--- config.mk ---
export PLATFORM = ihp-sg13g2
export DESIGN_NAME = bx_sequencer
export DESIGN_NICKNAME = d
export VERILOG_FILES = /design/src/rtl/bx_sequencer.sv
export SDC_FILE = /design/constraint.sdc
export NUM_CORES = 1
export LEC_CHECK = 0
export BUFFER_PORTS_ARGS = -buffer_cell sg13g2_buf_2
export CAP_MARGIN = 20
export CORE_ASPECT_RATIO = 0.9
export CORE_MARGIN = 30
export CORE_UTILIZATION = 53
export CTS_CLUSTER_DIAMETER = 150
export DETAILED_ROUTE_END_ITERATION = 10
export PLACE_DENSITY = 0.91
export SLEW_MARGIN = 5
export SYNTH_ARGS = -nofsm -noshare
export SYNTH_HDL_FRONTEND = slang
export SYNTH_SLANG_ARGS = --single-unit
--- constraint.sdc ---
create_clock -name clk -period 2.5 [get_ports clk]
set_input_delay 0.5 -clock clk [delete_from_list [all_inputs] [get_ports clk]]
set_output_delay 0.5 -clock clk [all_outputs]
set_load 0.02 [all_outputs]
--- src/rtl/bx_sequencer.sv ---
// bx_sequencer: watches the link for start/stop sentinels, generates BX timing
// and forwards ordinary stub words one cycle later, aligned with that timing.
module bx_sequencer #(
    parameter int INPUT_SIZE = 36,
    parameter int CLKS_PER_BX = 150,
    parameter logic [INPUT_SIZE-1:0] START_WORD = 36'hFFFFFFFFF,
    parameter logic [INPUT_SIZE-1:0] STOP_WORD = 36'hFFFFFFFFE
) (
    input  logic                  clk,
    input  logic                  reset,
    input  logic [INPUT_SIZE-1:0] link_in,
    input  logic                  link_valid,
    output logic                  en_proc,
    output logic [2:0]            BX,
    output logic                  first_clk,
    output logic                  not_first_clk,
    output logic [INPUT_SIZE-1:0] stub_out,
    output logic                  stub_valid,
    output logic                  run_active
);
    localparam int CW = $clog2(CLKS_PER_BX);
    localparam logic [CW-1:0] LAST = CW'(CLKS_PER_BX - 1);
    typedef enum logic [1:0] {IDLE, RUN, DRAIN} state_t;
    state_t state;
    logic [CW-1:0] clk_cnt;
    logic is_start, is_stop, is_word, last;
    assign is_start = link_valid && link_in == START_WORD;
    assign is_stop = link_valid && link_in == STOP_WORD;
    assign is_word = link_valid && !is_start && !is_stop;
    assign last = clk_cnt == LAST;
    assign not_first_clk = en_proc & ~first_clk;
    always_ff @(posedge clk or posedge reset) begin
        if (reset) begin
            state <= IDLE;
            en_proc <= 1'b0;
            BX <= 3'b111;
            first_clk <= 1'b0;
            stub_out <= '0;
            stub_valid <= 1'b0;
            run_active <= 1'b0;
            clk_cnt <= '0;
        end else if (state == IDLE) begin
            stub_valid <= 1'b0;
            if (is_start) begin
                state <= RUN;
                en_proc <= 1'b1;
                BX <= 3'd0;
                clk_cnt <= '0;
                first_clk <= 1'b1;
                run_active <= 1'b1;
            end
        end else begin
            stub_valid <= is_word;
            if (is_word) stub_out <= link_in;
            // the run only ever ends on a BX boundary
            if (last && (state == DRAIN || is_stop)) begin
                state <= IDLE;
                en_proc <= 1'b0;
                BX <= 3'b111;
                first_clk <= 1'b0;
                clk_cnt <= '0;
                run_active <= 1'b0;
            end else begin
                clk_cnt <= last ? '0 : clk_cnt + 1'b1;
                first_clk <= last;
                if (last) BX <= BX + 3'd1;
                if (state == RUN && is_stop) state <= DRAIN;
            end
        end
    end
endmodule
==> impl_metrics.ini, run 1 <==
[sta]
period_share_pct = 71.08
slew_headroom_pct = 81.89
drv_fanout = 0
hold_viol_final = 0
grt_setup_unrepaired = no
slew_violations = 0
skew_ns = 0.01015
finalSetupViolCount = 0
min_period_ns = 1.777
tns_ns = 0
tightest_slew_ns = 0.4540
clock.fmax_ghz = 0.5628

[worst_setup_path]
cp_max_fo = 8
start_kind = input port
worstPathArrival_ns = 1.90
r2r_cells = 5
regToRegEndpoint = stub_out[30]
critPathCaptureType = flop
critPathRequiredTime_ns = 2.62
worstReg2RegStart = state[1]
regToRegSetupSlack_ns = 1.13
critPathKind = input port to flop

[place]
place_area_um2 = 5126
dp.cells = 299
routabilityCongestion = 0.5757
numPortBuffers = 82
hpwlAfterDp_um = 8246

[clocking]
h-tree-depth = 3
ctsResizeCount = 0
cts_setup_buffers = 0
clk_pin_slew_worst_paths_ns = 0.06
numCtsBuffers = 9
hold_buffers = 0
cts_max_path_buffers = 2
cts_root_buffer = buf_4
clkLatencyLatePin_ns = 0.24
cts.sinks = 52
cts_tree = built

[finish]
fin_cells = 312
drive_gt1_share_pct = 30.45
num_antenna_cells = 0
layout_commonest_cell = buf_2
fin_nets = 349
final_core_util_pct = 66.11
layout_common_cells = buf_2, dfrbpq_1, mux2_1, nand4_1, inv_1
syn2layout_area_growth_pct = 18.73
fin_area_um2 = 5278

[yosys]
synth_nets = 247
synth_compound_area_share_pct = 5.138
synth_area_per_cell_um2 = 21.37
syn_area_um2 = 4445
synth_xor_area_share_pct = 0.3265
netlist_instances = 208
synth_simple_gate_area_share_pct = 16.41
ys_ff_latch = 52
synthFlopType = dfrbpq_1
synth_comb_area_leader = simple AND/OR/NAND/NOR gates
ys_warn_count = 1
synthMuxAreaShare_pct = 15.10
synth_seq_area_share_pct = 57.31
yosysUniqueCellTypes = 28

[floorplan]
core.rowCount = 22
die_area_um2 = 22990
initial_utilization_pct = 55.68
die_w_um = 156.5
die_h_um = 146.9
io_pins = 83
n_tap_cell = 0
coreArea_um2 = 7983

[drt]
totalWireLength_um = 9889
wire_per_inst_um = 31.70
drt_iter0_drc = 84
drtAntennaViolNets = 0
vias = 1917
viasPerCell = 6.144
drcViolationCount = 0
drt_pass1_iterations = 4

[min_path]
worstHoldPathCells = 2
hold_class = flop to flop
min_to = clk_cnt[7]
hp-start = clk_cnt[6]

[grt]
grt_usage_pct = 5.848
antenna_found_initial = 0
overflow = 0
grt_pass1_vias = 2075
grt_max_degree = 9
grt_first_pass_wirelength_um = 14510
grt_util_metal4_pct = 0
gr-usage-metal2_pct = 13.26
use_metal3_pct = 10.39
grt-busiest-layer = Metal2

[flow_run]
maxCapViolations = 0

[power_and_ir_drop]
ir_drop_uv = 2631
finalPower_mw = 1.674
cellPowerDensity_nw_per_um2 = 317.1
p_leak_nw = 198.0

[run_status]
outcome = finished clean
[synth_stat cells (2+ instances only)]
cell type,instances,share of area [%]
a21o_1,5,1.4
a21oi_1,6,1.2
a22oi_1,6,1.5
and2_1,2,0.41
and4_1,2,0.65
buf_1,2,0.33
buf_16,3,3.1
dfrbpq_1,52,57
inv_1,13,1.6
mux2_1,37,15
nand2_1,15,2.4
nand3_1,11,2.2
nand3b_1,2,0.57
nand4_1,20,4.9
nor2_1,10,1.6
nor2b_1,2,0.41
nor3_1,3,0.61
o21ai_1,5,1.0
or2_1,3,0.61
[how the worst max path moves through the flow]
stage                     start            to  slack [ns]  depth (start not counted)
floorplan                 reset         BX[0]        0.88                          1
global placement    link_in[22]  stub_out[29]        0.57                          8
detailed placement  link_in[35]  stub_out[28]        0.45                          8
CTS                 link_in[35]   stub_out[9]        0.71                          8
global route        link_in[35]  stub_out[27]        0.59                          8
finish              link_in[35]  stub_out[30]        0.72                          8
[report_power, final]
part	switching (mW)	total (mW)	internal (mW)
Sequential	0.0190	1.18	1.16
Clock	0.181	0.318	0.138
Combinational	0.0942	0.177	0.0827
Total	0.294	1.67	1.38
[stage by stage]
stage               hold WS, ns  worst slack, ns
finish                   0.3154           0.7231
CTS                      0.3118           0.7057
detailed placement       0.3081           0.4529
global placement         0.2978           0.5658
floorplan                0.2850           0.8820
global route             0.3299           0.5933
[layer usage]
| metal | vias to the layer above | routed length, um |
|---|---|---|
| Metal1 | 1002 | - |
| Metal3 | 14 | 4854 |
| Metal5 | - | 0 |
| Metal4 | 0 | 64 |
| Metal2 | 901 | 4970 |
[cell type report]
class | count | area [um2]
Timing Repair Buffer | 98 | 863.7
Clock inverter | 4 | 21.77
Inverter | 13 | 70.76
Fill cell | 398 | 2705
Sequential cell | 52 | 2547
Clock buffer | 9 | 130.6
Multi-Input combinational cell | 136 | 1644
[state kept, by name, summed over array words and instances, names as in the netlist]
signal and cells:
run_active 1, stub_valid 1, state 2, first_clk 1, clk_cnt 8, stub_out 36, BX 3
[critical path, stage by stage]
cell     delay (ns)
buf_2          0.06
nand4_1        0.22
nor4_2         0.25
nand3_1        0.16
nand3_1        0.17
buf_1          0.18
buf_2          0.18
mux2_1         0.19
[kinds of logic (layout without fill, tap and decap cells)]
logic type | after synthesis | count (layout)
simple gates | 76 | 76
mux | 37 | 37
compound gates | 22 | 22
xor+xnor | 1 | 1
buf+inv | 20 | 124
flops | 52 | 52
Note: power is estimated with default switching activity, not from simulation.
==> inputs of run 2 (changes only) <==
--- a/config.mk
+++ b/config.mk
@@ -9,10 +9,10 @@
 export CAP_MARGIN = 20
 export CORE_ASPECT_RATIO = 0.9
 export CORE_MARGIN = 30
-export CORE_UTILIZATION = 53
+export CORE_UTILIZATION = 52
 export CTS_CLUSTER_DIAMETER = 150
 export DETAILED_ROUTE_END_ITERATION = 10
-export PLACE_DENSITY = 0.91
+export PLACE_DENSITY = 0.9
 export SLEW_MARGIN = 5
 export SYNTH_ARGS = -nofsm -noshare
 export SYNTH_HDL_FRONTEND = slang
==> constraint.sdc (replaced) <==
create_clock -name clk -period 1.8 [get_ports clk]
set_input_delay 0.36 -clock clk [delete_from_list [all_inputs] [get_ports clk]]
set_output_delay 0.36 -clock clk [all_outputs]
set_load 0.02 [all_outputs]
==> run 2 against run 1 <==
  * Utilization fell by 2.9 points
  * Clock power up 36%
  * Critical path depth stayed put
  * Largest power group unchanged
  * Final area up 0.89%
  * Via count is 5.2% higher
  * Non-clock buffer count grew 3
  * Critical path type unchanged
  * Combinational power up 41%
  * Count of clock-buffer cells in the layout stayed put
  * Routed wire length increased by 2.8%
==> impl_metrics.ini, run 2 (synthesized netlist as in run 1, its figures left out) <==
[sta]
finalSetupViolCount = 0
drv_fanout = 0
clock.fmax_ghz = 0.6694
min_period_ns = 1.494
skew_ns = 0.006428
slew_headroom_pct = 87.54
period_share_pct = 82.99
slew_violations = 0
holdWs_ns = 0.3195
grt_setup_unrepaired = no
tns_ns = 0
hold_viol_final = 0
tightest_slew_ns = 0.3124

[floorplan]
coreArea_um2 = 8430
n_tap_cell = 0
die_h_um = 147.7
die_w_um = 157.5
initial_utilization_pct = 52.73
die_area_um2 = 23260
core.rowCount = 23
io_pins = 83

[finish]
drive_gt1_share_pct = 31.11
fin_area_um2 = 5325
fill_cells = 424
num_antenna_cells = 0
syn2layout_area_growth_pct = 19.80
layout_commonest_cell = buf_2
fin_nets = 352
largest_reg_flops = 36
regMostFlops = stub_out
layout_common_cells = buf_2, dfrbpq_1, mux2_1, nand4_1, inv_1
fin_cells = 315
top_regs = stub_out x36, clk_cnt x8, BX x3

[clocking]
cts_max_path_buffers = 2
numCtsBuffers = 9
clk_pin_slew_worst_paths_ns = 0.05
cts_root_buffer = buf_4
cts.sinks = 52
cts_setup_buffers = 0
h-tree-depth = 3
cts_tree = built
hold_buffers = 0
clkLatencyLatePin_ns = 0.24
ctsResizeCount = 0

[power_and_ir_drop]
ir_drop_uv = 2950
p_leak_nw = 227.3
finalPower_mw = 2.320
cellPowerDensity_nw_per_um2 = 435.7

[worst_setup_path]
slowest_delay_ns = 0.24
cp_max_fo = 8
path_buf_inv = 3
cp_top_family = simple AND/OR/NAND/NOR gates
start_kind = input port
critPathCaptureType = flop
critPathKind = input port to flop
regToRegSetupSlack_ns = 0.47
critPathRequiredTime_ns = 1.92
critPathSlowestCell = nand4_1
crit_top_cell = nand3_1
cp_cell_sequence = buf_2 > nand4_1 > nor4_2 > nand3_1 > nand3_1 > buf_1 > buf_4 > mux2_1
worstPathArrival_ns = 1.61

[grt]
antenna_found_initial = 0
gr-usage-metal2_pct = 14.24
grt_usage_pct = 6.031
grt_max_degree = 9
use_metal3_pct = 10.27
grt_pass1_vias = 2166
overflow = 0
grt_first_pass_wirelength_um = 15080
grt_util_metal4_pct = 0
grt-busiest-layer = Metal2

[place]
hpwlAfterDp_um = 8562
routabilityCongestion = 0.5724
dp.cells = 302
place_area_um2 = 5173
numPortBuffers = 82

[drt]
viasPerCell = 6.403
totalWireLength_um = 10160
drtAntennaViolNets = 0
drt_pass1_iterations = 4
vias = 2017
drt_iter0_drc = 85
drcViolationCount = 0
wire_per_inst_um = 32.26

[flow_run]
maxCapViolations = 0

[run_status]
outcome = finished clean

[min_path]
hold_class = flop to flop
==> run 2: cell type report <==
| cell class | instances | area (um2) | share of cell area (%) |
|---|---|---|---|
| inverter | 13 | 70.76 | 1.329 |
| sequential | 52 | 2547 | 47.84 |
| multi-input combinational | 136 | 1644 | 30.87 |
| clock inverter | 4 | 21.77 | 0.4089 |
| timing repair buffer | 101 | 910.8 | 17.10 |
| clock buffer | 9 | 130.6 | 2.453 |
==> run 2: routing by layer <==
metal   up-vias  wire [um]
Metal1     1007          -
Metal5        -          0
Metal4        0        211
Metal3       40       4975
Metal2      970       4974
==> run 2: worst reg2reg max path, stage by stage (launching register included) <==
cell	delay, ns
dfrbpq_1	0.26
nor2b_1	0.17
nand4_1	0.32
or4_1	0.25
a22oi_1	0.09
nand3b_1	0.09
==> run 2: through the flow <==
stage / util (%) / setup slack (ns)
5_1_grt: 63.17 / 0.2472
3_5_place_dp: 61.36 / 0.07172
4_1_cts: 63.17 / 0.3226
6_report: 63.17 / 0.3062
2_1_floorplan: - / 0.3220
3_3_place_gp: 61.36 / 0.1492
==> run 2: final timing paths <==
check | startpoint | endpoint | depth (start not counted)
setup / recovery | link_in[35] | stub_out[6] | 8
hold / removal | stub_out[18] | stub_out[18] | 1
setup reg to reg | clk_cnt[0] | BX[2] | 5
hold reg to reg | stub_out[18] | stub_out[18] | 1
max in group asynchronous | reset | stub_out[26] | 4
min in group asynchronous | reset | clk_cnt[7] | 2
==> run 2: power breakdown <==
group / internal [mW] / switching (mW) / total, mW
clock: 0.191 / 0.242 / 0.433
sequential: 1.61 / 0.0272 / 1.64
combinational: 0.118 / 0.131 / 0.250
